**src/rtl/mips_pkg.sv**
```systemverilog
// Shared definitions for the multi-cycle MIPS controller: opcodes, FSM states,
// datapath mux encodings and the control word carried from decoder to top.
package mips_pkg;

    localparam logic [5:0] OP_RTYPE = 6'h00;
    localparam logic [5:0] OP_J     = 6'h02;
    localparam logic [5:0] OP_BEQ   = 6'h04;
    localparam logic [5:0] OP_BNE   = 6'h05;
    localparam logic [5:0] OP_ADDI  = 6'h08;
    localparam logic [5:0] OP_SLTI  = 6'h0A;
    localparam logic [5:0] OP_ANDI  = 6'h0C;
    localparam logic [5:0] OP_ORI   = 6'h0D;
    localparam logic [5:0] OP_XORI  = 6'h0E;
    localparam logic [5:0] OP_LW    = 6'h23;
    localparam logic [5:0] OP_SW    = 6'h2B;

    typedef enum logic [3:0] {
        IDLE, FETCH, DECODE, EXEC_R, WB_R, EXEC_I, WB_I,
        MEM_ADDR, MEM_READ, MEM_WB, MEM_WRITE, BRANCH, JUMP, TRAP
    } state_t;

    typedef enum logic [1:0] {
        ALU_ADD = 2'b00, ALU_SUB = 2'b01, ALU_FUNCT = 2'b10, ALU_OPCODE = 2'b11
    } aluOp_t;

    typedef enum logic [1:0] {
        SRCB_REG = 2'b00, SRCB_FOUR = 2'b01, SRCB_IMM = 2'b10, SRCB_IMM_SH2 = 2'b11
    } aluSrcB_t;

    typedef enum logic [1:0] {
        PCSRC_ALU = 2'b00, PCSRC_ALUOUT = 2'b01, PCSRC_JUMP = 2'b10
    } pcSrc_t;

    typedef struct packed {
        logic     pcWrite;
        logic     pcWriteBeq;
        logic     pcWriteBne;
        pcSrc_t   pcSrc;
        logic     iorD;
        logic     memRead;
        logic     memWrite;
        logic     irWrite;
        logic     regDst;
        logic     regWrite;
        logic     memtoReg;
        logic     extOp;
        logic     aluSrcA;
        aluSrcB_t aluSrcB;
        aluOp_t   aluOp;
        logic     instrDone;
        logic     illegal;
    } ctrl_t;

    // Where DECODE goes for a given opcode; unknown opcodes land in TRAP.
    function automatic state_t dispatch(input logic [5:0] opcode);
        case (opcode)
            OP_RTYPE:                                   return EXEC_R;
            OP_ADDI, OP_SLTI, OP_ANDI, OP_ORI, OP_XORI: return EXEC_I;
            OP_LW, OP_SW:                               return MEM_ADDR;
            OP_BEQ, OP_BNE:                             return BRANCH;
            OP_J:                                       return JUMP;
            default:                                    return TRAP;
        endcase
    endfunction

endpackage

```
**src/rtl/mc_ctrl_decode.sv**
```systemverilog
// Combinational control-word decoder: state plus opcode and memory ready
// produce every datapath strobe for the current cycle.
module mc_ctrl_decode
    import mips_pkg::*;
(
    input  state_t      state,
    input  logic [5:0]  opcode,
    input  logic        memReady,
    output ctrl_t       ctrl
);

    always_comb begin
        // NOTE: default the whole word first so no path through the case infers a latch.
        ctrl = '0;
        unique case (state)
            FETCH: begin
                ctrl.memRead = 1'b1;
                ctrl.aluSrcB = SRCB_FOUR;
                ctrl.irWrite = memReady;
                ctrl.pcWrite = memReady;
            end
            DECODE: begin
                ctrl.aluSrcB = SRCB_IMM_SH2;
                ctrl.extOp   = 1'b1;
            end
            EXEC_R: begin
                ctrl.aluSrcA = 1'b1;
                ctrl.aluOp   = ALU_FUNCT;
            end
            WB_R: begin
                ctrl.regDst    = 1'b1;
                ctrl.regWrite  = 1'b1;
                ctrl.instrDone = 1'b1;
            end
            EXEC_I: begin
                ctrl.aluSrcA = 1'b1;
                ctrl.aluSrcB = SRCB_IMM;
                ctrl.aluOp   = ALU_OPCODE;
                // Logical immediates are zero-extended, arithmetic ones sign-extended.
                ctrl.extOp   = (opcode == OP_ADDI) || (opcode == OP_SLTI);
            end
            WB_I: begin
                ctrl.regWrite  = 1'b1;
                ctrl.instrDone = 1'b1;
            end
            MEM_ADDR: begin
                ctrl.aluSrcA = 1'b1;
                ctrl.aluSrcB = SRCB_IMM;
                ctrl.extOp   = 1'b1;
            end
            MEM_READ: begin
                ctrl.memRead = 1'b1;
                ctrl.iorD    = 1'b1;
            end
            MEM_WB: begin
                ctrl.regWrite  = 1'b1;
                ctrl.memtoReg  = 1'b1;
                ctrl.instrDone = 1'b1;
            end
            MEM_WRITE: begin
                ctrl.memWrite  = 1'b1;
                ctrl.iorD      = 1'b1;
                ctrl.instrDone = memReady;
            end
            BRANCH: begin
                ctrl.aluSrcA    = 1'b1;
                ctrl.aluOp      = ALU_SUB;
                ctrl.pcSrc      = PCSRC_ALUOUT;
                ctrl.pcWriteBeq = (opcode == OP_BEQ);
                ctrl.pcWriteBne = (opcode == OP_BNE);
                ctrl.instrDone  = 1'b1;
            end
            JUMP: begin
                ctrl.pcWrite   = 1'b1;
                ctrl.pcSrc     = PCSRC_JUMP;
                ctrl.instrDone = 1'b1;
            end
            TRAP: ctrl.illegal = 1'b1;
            default: ;
        endcase
    end

endmodule

```
**src/rtl/multicycle_control.sv**
```systemverilog
// Multi-cycle MIPS control FSM: state register, next-state logic and the
// retired-instruction counter; strobes come from mc_ctrl_decode.
module multicycle_control
    import mips_pkg::*;
#(
    parameter int CNT_W = 32
) (
    input  logic             i_clk,
    input  logic             i_rst,
    input  logic [5:0]       i_opcode,
    input  logic             i_memReady,
    output logic             o_pcWrite,
    output logic             o_pcWriteBeq,
    output logic             o_pcWriteBne,
    output logic [1:0]       o_pcSrc,
    output logic             o_iorD,
    output logic             o_memRead,
    output logic             o_memWrite,
    output logic             o_irWrite,
    output logic             o_regDst,
    output logic             o_regWrite,
    output logic             o_memtoReg,
    output logic             o_extOp,
    output logic             o_aluSrcA,
    output logic [1:0]       o_aluSrcB,
    output logic [1:0]       o_aluOp,
    output logic             o_instrDone,
    output logic             o_illegal,
    output logic [CNT_W-1:0] o_retired
);

    state_t           state, nextState;
    ctrl_t            ctrl;
    logic [CNT_W-1:0] retired;

    always_ff @(posedge i_clk) begin
        // NOTE: registers use non-blocking assignment so every flop samples pre-edge values.
        if (i_rst) state <= IDLE;
        else       state <= nextState;
    end

    always_comb begin
        nextState = state;
        unique case (state)
            IDLE:      nextState = FETCH;
            FETCH:     if (i_memReady) nextState = DECODE;
            DECODE:    nextState = dispatch(i_opcode);
            EXEC_R:    nextState = WB_R;
            EXEC_I:    nextState = WB_I;
            MEM_ADDR:  nextState = (i_opcode == OP_LW) ? MEM_READ : MEM_WRITE;
            MEM_READ:  if (i_memReady) nextState = MEM_WB;
            MEM_WRITE: if (i_memReady) nextState = FETCH;
            WB_R, WB_I, MEM_WB, BRANCH, JUMP: nextState = FETCH;
            TRAP:      nextState = TRAP;
            default:   nextState = IDLE;
        endcase
    end

    mc_ctrl_decode u_decode (
        .state    (state),
        .opcode   (i_opcode),
        .memReady (i_memReady),
        .ctrl     (ctrl)
    );

    // Counter wraps naturally; TRAP never raises instrDone so it stays frozen there.
    always_ff @(posedge i_clk) begin
        if (i_rst)               retired <= '0;
        else if (ctrl.instrDone) retired <= retired + CNT_W'(1);
    end

    assign o_pcWrite    = ctrl.pcWrite;
    assign o_pcWriteBeq = ctrl.pcWriteBeq;
    assign o_pcWriteBne = ctrl.pcWriteBne;
    assign o_pcSrc      = ctrl.pcSrc;
    assign o_iorD       = ctrl.iorD;
    assign o_memRead    = ctrl.memRead;
    assign o_memWrite   = ctrl.memWrite;
    assign o_irWrite    = ctrl.irWrite;
    assign o_regDst     = ctrl.regDst;
    assign o_regWrite   = ctrl.regWrite;
    assign o_memtoReg   = ctrl.memtoReg;
    assign o_extOp      = ctrl.extOp;
    assign o_aluSrcA    = ctrl.aluSrcA;
    assign o_aluSrcB    = ctrl.aluSrcB;
    assign o_aluOp      = ctrl.aluOp;
    assign o_instrDone  = ctrl.instrDone;
    assign o_illegal    = ctrl.illegal;
    assign o_retired    = retired;

endmodule

```
**config.mk**
```make
export PLATFORM = asap7
export DESIGN_NAME = multicycle_control
export DESIGN_NICKNAME = d
export VERILOG_FILES = /design/src/rtl/mips_pkg.sv /design/src/rtl/mc_ctrl_decode.sv /design/src/rtl/multicycle_control.sv
export SDC_FILE = /design/constraint.sdc
export NUM_CORES = 1
export LEC_CHECK = 0
export ABC_AREA = 0
export BUFFER_PORTS_ARGS = -buffer_cell BUFx2_ASAP7_75t_R
export CAP_MARGIN = 10
export CORE_MARGIN = 2
export CORE_UTILIZATION = 50
export CORNER = BC
export CTS_CLUSTER_DIAMETER = 5
export DETAILED_ROUTE_END_ITERATION = 10
export MAX_ROUTING_LAYER = M5
export PLACE_DENSITY = 0.84
export SYNTH_ARGS = -nofsm -noshare
export SYNTH_HDL_FRONTEND = slang
export SYNTH_HIERARCHICAL = 1
export SYNTH_MINIMUM_KEEP_SIZE = 0
export SYNTH_SLANG_ARGS = --single-unit
```
**constraint.sdc**
```tcl
# times in ps, capacitances in fF
create_clock -name i_clk -period 720 [get_ports i_clk]
set_input_delay 36 -clock i_clk [delete_from_list [all_inputs] [get_ports i_clk]]
set_output_delay 36 -clock i_clk [all_outputs]
set_load 0.5 [all_outputs]
```
-- Word-level counts from Yosys, hierarchy flattened
Cells that the tools add are included.
- output and inout bits: 52
- bits in registers: 36
- word-level logic and storage cells: 66
- muxes and demuxes: 22
- reduce and logical (&&, ||, !) cells: 15
- $add $sub $neg: 1
- equality and inequality tests: 26
- operator list (operator ; count):
    $pmux 4 s9 ; 1
    $add 32x1->32 const B ; 1
    $eq 6x4->1 const B ; 5
    $eq 4x4->1 const B ; 6
    $pmux 4 s5 ; 1
    $eq 4x3->1 const B ; 4
    $eq 6x3->1 const B ; 2
    $eq 6x6->1 const B ; 2
    $mux 4 ; 3
    $pmux 2 s3 ; 2
    $reduce_or 2->1 ; 6
    $reduce_or 5->1 ; 2
    $mux 1 ; 9
    $eq 4x2->1 const B ; 2
    $eq 6x2->1 const B ; 1
    $logic_not 6->1 ; 1
    $ne 2x2->1 const B ; 3
    $pmux 1 s2 ; 3
    $reduce_or 6->1 ; 1
    $eq 4x1->1 const B ; 1
    $logic_not 4->1 ; 1
    $mux 2 ; 2
    $pmux 2 s2 ; 1
    $reduce_or 4->1 ; 1
    3 further kinds ; 3

-- Depth between registers and ports, before layout
Gate-level depths: netlist (run 1).
- word-level depth: 4
- gate-level depth with buffers: 11
- depth with buffers taken out: 9

-- Cells and area by module
The synthesis (run 1) kept the hierarchy.
- by module, submodules not included (module ; area each (um^2) ; seq. area each (um^2) ; times used ; cells each):
    multicycle_control ; 29.000 ; 10.498 ; 1 ; 241
    mc_ctrl_decode ; 4.943 ; 0.000 ; 1 ; 53

-- Worst setup path before layout (run 1)
No wires, ideal clock.
- kind: register -> register
- start point: register state[3]
- end point: register retired[12] (netlist: o_retired[12])
- arrival time: 266.5 ps
- library setup time: 15.0 ps
- slack: 438.5 ps
- stages on the path, launching flop included: 12
- cells stage by stage: DFFHQNx1 BUFx2 INVx1 BUFx3 AND2x2 AO32x1 INVx1 OR4x1 BUFx3 OR4x1 XNOR2x2 AND2x2
- cells in the longest elaborated chain, start to end: 3
- ends and longest elaborated chain (item ; line ; source):
    start: declaration ; multicycle_control.sv:32 ; state_t state, nextState;
    start signal: assignment ; multicycle_control.sv:39 ; else state <= nextState;
    $eq 4x3->1 / $eq 4x4->1 (equally long branches) ; mc_ctrl_decode.sv:15 ; unique case (state)
    $reduce_or 5->1 (no line) ; - ;
    $pmux 1 s2 (*) ; mc_ctrl_decode.sv:15 ;
    net o_instrDone ; multicycle_control.sv:27 ; output logic o_instrDone,
    end signal: assignment ; multicycle_control.sv:69 ; else if (ctrl.instrDone) retired <= retired + CNT_W'(1);
    end: declaration ; multicycle_control.sv:34 ; logic [CNT_W-1:0] retired;
The timed path passes the listed nets; every way through them passes the cells marked *.
A chain may end at the register's enable or synchronous reset.

-- Worst setup path after layout (run 1)
- start point: register state[2]
- end point: register retired[28] (netlist: o_retired[28])
- cells in the longest elaborated chain, start to end: 3
- ends and longest elaborated chain (item ; line):
    $eq 4x3->1 / $eq 4x4->1 (equally long branches) ; mc_ctrl_decode.sv:15
    $reduce_or 5->1 (no line) ; -
    $pmux 1 s2 (*) ; mc_ctrl_decode.sv:15
Every way passes the cells marked *; elsewhere a longest branch is shown, timed or not.

==> flow_summary.yaml, run 1 <==
run_status:
  outcome: "finished, final reports clean"
job:
  drv_cap: 0
synthesis:
  synth_area_um2: 33.9
  ys_warn_count: 33
  ys_top_cells_by_count: "53 x INVx1, 36 x DFFHQNx1, 24 x AND2x2, 24 x OR4x1"
  netlist_top_cells_area: "DFFHQNx1 31%, OR4x1 7.2%, INVx1 6.8%"
  yosysTopAreaCellShare: 0.309
  yosysTopAreaCell: "DFFHQNx1"
  syn_nets: 303
  yosysMostFrequentCell: "INVx1"
  syn_inst: 294
  synthFlopType: "DFFHQNx1"
  ys_ff_latch: 36
  yosysUniqueCellTypes: 31
  syn_avg_cell_area_um2: 0.115
  ys_seq_area_frac: 0.309
  ys_async_sr_fraction: 0
layout:
  drive_gt1_frac: 0.388
  stdcell_count: 406
  multiInputGateArea_um2: 19.8
  antennaDiodeCount: 0
  nFillCells: 363
  design_area_um2: 39.5
  num-nets-final: 356
  area_growth_syn_to_layout_pct: 16.3
  seq_area_um2: 10.5
  final_util: 0.618
floorplanning:
  core_area_um2: 63.8
  die-area_um2: 150
  io_pins: 61
  die_x_um: 12.2
  rows: 29
  die_h_um: 12.2
  floorplan.initialDensity: 0.532
sta:
  tns_ps: 0
  clock_skew_ps: 4.23
  rsz0062_at_grt: "no"
  worst_slack_ps: 353
  worst_pin_slew_ps: 169
  hold_viol: 0
  setup_viol: 0
  slew_viol_final: 0
  worst_hold_slack_ps: 3.99
  max_freq_mhz: 2720
  relSlewSlack: 0.473
  period_needed_ps: 367
  final.period_utilization: 0.510
power_and_ir_drop:
  finalPower_uw: 251
  p_sw_frac: 0.358
  max-vdd-ir-drop_v: 0.00198
  power_switching_uw: 90.0
  intPower_uw: 161
  leakage_nw: 25.6
  p_comb_frac: 0.437
  power.density_nw_per_um2: 6360
  p_clk_frac: 0.188
  seq_power_share: 0.375
worst_setup_path:
  critPathRequiredTime_ps: 749
  arrival_ps: 396
  crit_fanout: 22
  regToRegSetupSlack_ps: 353
  rr_startpoint: "state[2]"
  endpoint_kind: "flip-flop"
  worst_setup_path_start_kind: "flip-flop"
  regToRegEndpoint: "o_retired[28]"
  reg2reg_depth: 9
  critical_path_class: "reg -> reg"
clocking:
  cts-htree-levels: 2
  cts_setup_buffers: 0
  clk_latency_ps: 39
  cts.sinks: 36
  numCtsBuffers: 5
  cts_root_buf: "BUFx2"
  post_cts_resize_count: 0
  cts_tree: "built"
  cts_hold_buf: 0
  clk_pin_slew_ps: 23
  clockBufferDepth: 2
placed_design:
  io_buffers: 60
  dp.cells: 398
  post-place-ws_ps: 354
  gp_congestion: 0.602
  placed_cell_area_um2: 38.7
  dpl.hpwl_um: 537
route:
  initialDrtViolationCount: 100
  viasPerCell: 6.40
  dr.pass1.iters: 4
  wl_per_cell_um: 1.68
  drc: 0
  antenna_left: 0
  drt_wl_total_um: 684
  via_count: 2600
grt:
  first_global_vias: 2433
  grt.total_usage: 0.0706
  grt_pass1_wl_um: 1090
  grt_overflow: 0
  grt_max_degree: 35
worst_hold_path:
  hp-class: "in -> reg"
  min_from: "i_rst"
  min_to: "state[3]"
  hold_path_depth: 2
## cell families (layout without fill, tap and decap cells)
group / count (synthesis) / after routing / share of synthesized area
buffers and inverters: 68 / 122 / 0.108
AND/OR/NAND/NOR: 138 / 138 / 0.377
XOR/XNOR: 19 / 19 / 0.0911
flip-flops: 36 / 36 / 0.309
AO/OA/AOI/OAI: 33 / 33 / 0.115
## worst max-delay path, stage by stage (launching register included)
cell and delay [ps]:
DFFHQNx1 61, INVx1 51, INVx1 25, AND2x2 21, AO32x1 26, INVx1 13
OR4x1 67, OR5x1 56, OAI21x1 13, AND3x2 21
## worst max-delay path by stage
| stage | startpoint | endpoint | slack, ps | cells past startpoint |
|---|---|---|---|---|
| after CTS | state[2] | o_retired[28] | 355 | 9 |
| after detailed placement | state[2] | o_retired[30] | 354 | 9 |
| final | state[2] | o_retired[28] | 353 | 9 |
| after global placement | state[2] | o_retired[28] | 359 | 9 |
| after floorplan | state[3] | o_retired[12] | 438 | 11 |
| after global routing | state[2] | o_retired[30] | 336 | 9 |
## cell type report
cell class | instances | area share
inverters | 54 | 0.0606
clock buffers | 7 | 0.0170
multi-input cells | 190 | 0.501
flip-flops and latches | 36 | 0.266
well taps | 58 | 0.0428
clock inverters | 1 | 0.00185
repair buffers | 60 | 0.111
## flip-flops by register name, summed over array words and instances (netlist names)
| name | flops |
|---|---|
| state | 4 |
| o_retired | 32 |
## power groups by stage
| stage | Sequential (mW) | Combinational, mW | Clock [mW] |
|---|---|---|---|
| global route | 0.0950 | 0.116 | 0.0496 |
| global placement | 0.0970 | 0.109 | 0 |
| CTS | 0.0941 | 0.111 | 0.0478 |
| detailed placement | 0.0973 | 0.110 | 0 |
| floorplan | 0.0906 | 0.0991 | 0 |
| finish | 0.0942 | 0.110 | 0.0472 |
## layout by cell type (no fill, tap or decap), types with 3 or more instances in the layout
cell,synthesis,routed
AND2x2,24,24
AND3x1,22,22
AND4x1,4,4
AND4x2,5,5
AO21x1,6,6
AOI21x1,3,3
BUFx2,7,66
DFFHQNx1,36,36
INVx1,53,53
NAND2x1,11,11
NOR2x1,10,10
OA211x2,5,5
OA21x2,3,3
OAI21x1,10,10
OR2x2,9,9
OR3x1,22,22
OR4x1,24,24
OR5x1,4,4
XNOR2x1,3,3
XNOR2x2,14,14
## routing by layer
metal,routed length [um],part of all wire,track usage
M3,343,0.50,0.115
M4,56,0.082,0.0181
M5,25,0.037,0.0136
M6,0,0,-
M7,0,0,-
M2,259,0.38,0.115
Note: power is estimated with default switching activity, not from simulation.
==> run 2: changes to the inputs <==
clock period = 360 ps   (was 720 ps; I/O delays follow)
==> run 2 against run 1 <==
Count of clock-buffer cells in the layout up 1. Worst setup slack worse by 320 ps. Die area unchanged. Non-clock buffer count up 6. Highest routed layer unchanged. Wire length down 1.3%.
==> flow_summary.yaml, run 2 (synthesis results as in run 1) <==
power_and_ir_drop:
  max-vdd-ir-drop_v: 0.00363
  power.density_nw_per_um2: 13200
  leakage_nw: 26.3
sta:
  period_needed_ps: 329
  worst_pin_slew_ps: 168
  worst_hold_slack_ps: 6.01
  slew_viol_final: 0
  setup_viol: 0
  relSlewSlack: 0.476
  clock_skew_ps: 3.47
  hold_viol: 0
  worst_slack_ps: 31.3
  final.period_utilization: 0.913
  rsz0062_at_grt: "no"
  max_freq_mhz: 3040
  tns_ps: 0
clocking:
  numCtsBuffers: 5
  clk_pin_slew_ps: 25
  cts.sinks: 36
  clockBufferDepth: 2
  cts_hold_buf: 2
  cts_tree: "built"
  cts_setup_buffers: 0
  cts-htree-levels: 2
  post_cts_resize_count: 0
  clk_latency_ps: 39
  cts_root_buf: "BUFx2"
floorplanning:
  die-area_um2: 150
  core_area_um2: 63.8
  rows: 29
  die_x_um: 12.2
  io_pins: 61
  die_h_um: 12.2
  floorplan.initialDensity: 0.532
grt:
  grt_pass1_wl_um: 1110
  grt.total_usage: 0.0719
  first_global_vias: 2456
  grt_overflow: 0
  grt_max_degree: 35
route:
  viasPerCell: 6.42
  initialDrtViolationCount: 103
  antenna_left: 0
  dr_wl_m3_um: 336
  drc: 0
  wl_per_cell_um: 1.64
  via_count: 2644
  dr.pass1.iters: 4
  drt_wl_total_um: 675
  wl_m4_um: 49
  m2_length_um: 255
layout:
  num-nets-final: 362
  design_area_um2: 40.2
  layout_commonest_cell: "BUFx2"
  largest_reg_flops: 32
  antennaDiodeCount: 0
  final_cell_mix: "67 x BUFx2, 53 x INVx1, 36 x DFFHQNx1"
  area_growth_syn_to_layout_pct: 18.4
  drive_gt1_frac: 0.398
placed_design:
  placed_cell_area_um2: 39.1
  post-place-ws_ps: 37.7
  io_buffers: 60
  dpl.hpwl_um: 538
  gp_congestion: 0.595
worst_setup_path:
  critPathSlowestCell: "OR4x1"
  crit_chain: "INVx1 -> INVx1 -> AO32x1 -> INVx1 -> OR4x1 -> OR5x1 -> OAI21x1 -> AND3x2"
  critPathRequiredTime_ps: 391
  crit_fanout: 22
  endpoint_kind: "flip-flop"
  crit_family: "simple AND/OR/NAND/NOR gates"
  reg2reg_depth: 8
  rr_startpoint: "state[0]"
  regToRegSetupSlack_ps: 31
  worst_path_most_repeated_cell: "INVx1"
  cpPeakStageDelay_ps: 68
  arrival_ps: 359
  crit_buf_inv: 3
  startpoint: "state[0]"
  worst_setup_path_start_kind: "flip-flop"
  crit_cells: 8
  critical_path_class: "reg -> reg"
worst_hold_path:
  hold_path_depth: 4
  hp-class: "in -> reg"
  min_from: "i_memReady"
job:
  drv_cap: 0
run_status:
  outcome: "finished, final reports clean"
run 2: cell count changes in the layout (fill, tap and decap cells not counted):
| cell | previous run | this run |
|---|---|---|
| INVx3 | 2 | 1 |
| BUFx3 | 0 | 4 |
| BUFx12 | 1 | 2 |
| BUFx2 | 66 | 67 |
| BUFx4f | 0 | 1 |
run 2: layout make-up:
class / instances / area [um^2]
tap: 58 / 1.69
multi-input combinational: 190 / 19.8
inverter: 54 / 2.39
clock buffer: 8 / 0.948
sequential: 36 / 10.5
fill: 369 / 23.7
timing repair buffer: 66 / 4.87
run 2: layer usage:
| layer | track usage | up-vias | part of all wire |
|---|---|---|---|
| M1 | - | 1098 | - |
| M2 | 0.115 | 1371 | 0.38 |
| M3 | 0.113 | 130 | 0.50 |
| M4 | 0.0186 | 45 | 0.073 |
| M5 | 0.0213 | 0 | 0.049 |
| M6 | - | 0 | 0 |
| M7 | - | - | 0 |
run 2: stage by stage:
| stage | total power, mW | instances | util |
|---|---|---|---|
| 6_report | 0.531 | 412 | 0.629 |
| 5_1_grt | 0.550 | 412 | 0.629 |
| 4_1_cts | 0.533 | 412 | 0.629 |
| 3_5_place_dp | 0.423 | 402 | 0.612 |
| 3_3_place_gp | 0.421 | 402 | 0.612 |
| 2_1_floorplan | 0.379 | 294 | - |
run 2: final timing paths:
path                   endpoint
hold / removal         state[0]
setup / recovery  o_retired[28]
hold reg to reg   o_retired[22]
setup reg to reg  o_retired[28]
run 2: worst min-delay path, stage by stage:
cell	delay [ps]
BUFx2	13
INVx1	7
AND4x1	12
AO31x2	9
run 2: power by group:
| part | total (mW) | internal (mW) | switching [mW] |
|---|---|---|---|
| registers | 0.182 | 0.167 | 0.0146 |
| logic | 0.235 | 0.119 | 0.116 |
| clock network | 0.114 | 0.0628 | 0.0516 |
| total | 0.531 | 0.349 | 0.182 |
==> run 3: changes to the inputs <==
PLACE_DENSITY = 0.87   (was 0.84)
RECOVER_POWER = 25   (was not set)
clock period = 295 ps   (was 360 ps; I/O delays follow)
==> run 3 against run 2 <==
Utilization increased by 0.78 points. Hold slack worse by 1.3 ps. Register-to-register slack got worse by 13 ps. Critical path depth did not move. Via count rose by 2.6%. Sequential power up 16%. Count of clock-buffer cells in the layout shrank 1. Fmax up 19%. Sequential share of layout area decreased by 0.32 points. Non-clock buffer count is 8 higher. Clock power hardly changed.
==> flow_summary.yaml, run 3 (synthesis results as in run 1) <==
clocking:
  clockBufferDepth: 2
  clk_pin_slew_ps: 25
  numCtsBuffers: 5
  post_cts_resize_count: 0
  cts_tree: "built"
  cts_hold_buf: 2
  cts-htree-levels: 2
  cts.sinks: 36
  cts_setup_buffers: 0
  cts_root_buf: "BUFx2"
  clk_latency_ps: 38
sta:
  period_needed_ps: 276
  rsz0062_at_grt: "no"
  clock_skew_ps: 2.74
  setup_viol: 0
  slew_viol_final: 0
  relSlewSlack: 0.739
  worst_pin_slew_ps: 83.4
  hold_viol: 0
  final.period_utilization: 0.937
  tns_ps: 0
  max_freq_mhz: 3620
route:
  via_count: 2712
  drt_wl_total_um: 694
  drc: 0
  dr.pass1.iters: 4
  wl_per_cell_um: 1.65
  viasPerCell: 6.46
  initialDrtViolationCount: 74
  antenna_left: 0
worst_setup_path:
  worst_setup_path_start_kind: "flip-flop"
  arrival_ps: 308
  critPathSlowestCell: "OR4x1"
  cpPeakStageDelay_ps: 55
  crit_chain: "INVx1 -> BUFx3 -> AO32x1 -> INVx1 -> OR4x1 -> OR5x1 -> OAI21x1 -> AND3x2"
  crit_fanout: 17
  crit_family: "simple AND/OR/NAND/NOR gates"
  critPathRequiredTime_ps: 327
  critical_path_class: "reg -> reg"
  rr_startpoint: "state[2]"
  regToRegSetupSlack_ps: 19
  worst_path_most_repeated_cell: "INVx1"
  endpoint_kind: "flip-flop"
  regToRegEndpoint: "o_retired[28]"
  crit_buf_inv: 3
  reg2reg_depth: 8
grt:
  first_global_vias: 2579
  grt_pass1_wl_um: 1150
  grt_max_degree: 20
  grt.total_usage: 0.0741
  grt_overflow: 0
worst_hold_path:
  hp-class: "in -> reg"
  min_to: "state[3]"
  hold_path_depth: 4
  min_from: "i_rst"
floorplanning:
  floorplan.initialDensity: 0.532
  core_area_um2: 63.8
  die_h_um: 12.2
  io_pins: 61
  die-area_um2: 150
  die_x_um: 12.2
  rows: 29
layout:
  layout_commonest_cell: "BUFx2"
  design_area_um2: 40.7
  drive_gt1_frac: 0.412
  antennaDiodeCount: 0
  num-nets-final: 370
  stdcell_count: 420
  largest_reg_flops: 32
  final_cell_mix: "68 x BUFx2, 53 x INVx1, 36 x DFFHQNx1"
  area_growth_syn_to_layout_pct: 19.8
  nFillCells: 367
placed_design:
  dp.cells: 410
  io_buffers: 60
  placed_cell_area_um2: 39.8
  dpl.hpwl_um: 568
  gp_congestion: 0.600
power_and_ir_drop:
  power.density_nw_per_um2: 15800
  max-vdd-ir-drop_v: 0.00400
  finalPower_uw: 644
  leakage_nw: 26.9
run_status:
  outcome: "finished, final reports clean"
job:
  drv_cap: 0
==> run 3: cell count changes in the layout (fill, tap and decap cells not counted) <==
cell | before | now
BUFx4f | 1 | 0
BUFx2 | 67 | 68
BUFx3 | 4 | 12
INVx3 | 1 | 2
BUFx12 | 2 | 1
==> run 3: per-stage QoR <==
stage	hold WS, ps	setup slack (ps)	utilization
after detailed placement	25.1	21.2	0.623
after global routing	3.33	9.23	0.637
after floorplan	9.48	13.5	-
final	4.74	18.7	0.637
after global placement	25.1	24.3	0.623
after CTS	3.84	21.4	0.637
==> run 3: power breakdown <==
part           leakage, nW  internal (mW)  switching [mW]
logic                 20.4          0.161           0.155
clock network        0.538         0.0519          0.0638
registers             5.93          0.204         0.00809
total                 26.9          0.417           0.227
==> run 3: layout make-up <==
| cell class | count | area (um^2) | area share |
|---|---|---|---|
| multi-input combinational | 190 | 19.8 | 0.486 |
| inverter | 54 | 2.39 | 0.0588 |
| clock inverter | 1 | 0.0729 | 0.00179 |
| clock buffer | 7 | 0.671 | 0.0165 |
| tap | 58 | 1.69 | 0.0416 |
| timing repair buffer | 74 | 5.57 | 0.137 |
| sequential | 36 | 10.5 | 0.258 |
==> run 3: worst register-to-register path, delay by kind of cell, from the launching register on <==
family / cells / stage delay, ps
compound gates: 2 / 44
buf+inv: 3 / 50
flops: 1 / 41
simple gates: 3 / 134
==> run 3: how the worst max path moves through the flow <==
stage	start	endpoint	slack [ps]	depth (start not counted)
2_1_floorplan	state[3]	o_retired[12]	13	11
3_3_place_gp	state[2]	o_retired[29]	24	9
3_5_place_dp	state[3]	o_retired[30]	21	8
4_1_cts	state[3]	o_retired[29]	21	9
5_1_grt	state[3]	o_retired[29]	9	9
6_report	state[2]	o_retired[28]	19	8
==> run 3: per-layer routing <==
| metal | vias up | track usage | routed length [um] |
|---|---|---|---|
| M4 | 46 | 0.0175 | 58 |
| M6 | 0 | - | 0 |
| M1 | 1114 | - | - |
| M2 | 1390 | 0.115 | 246 |
| M3 | 162 | 0.122 | 357 |
| M5 | 0 | 0.0199 | 32 |
| M7 | - | - | 0 |
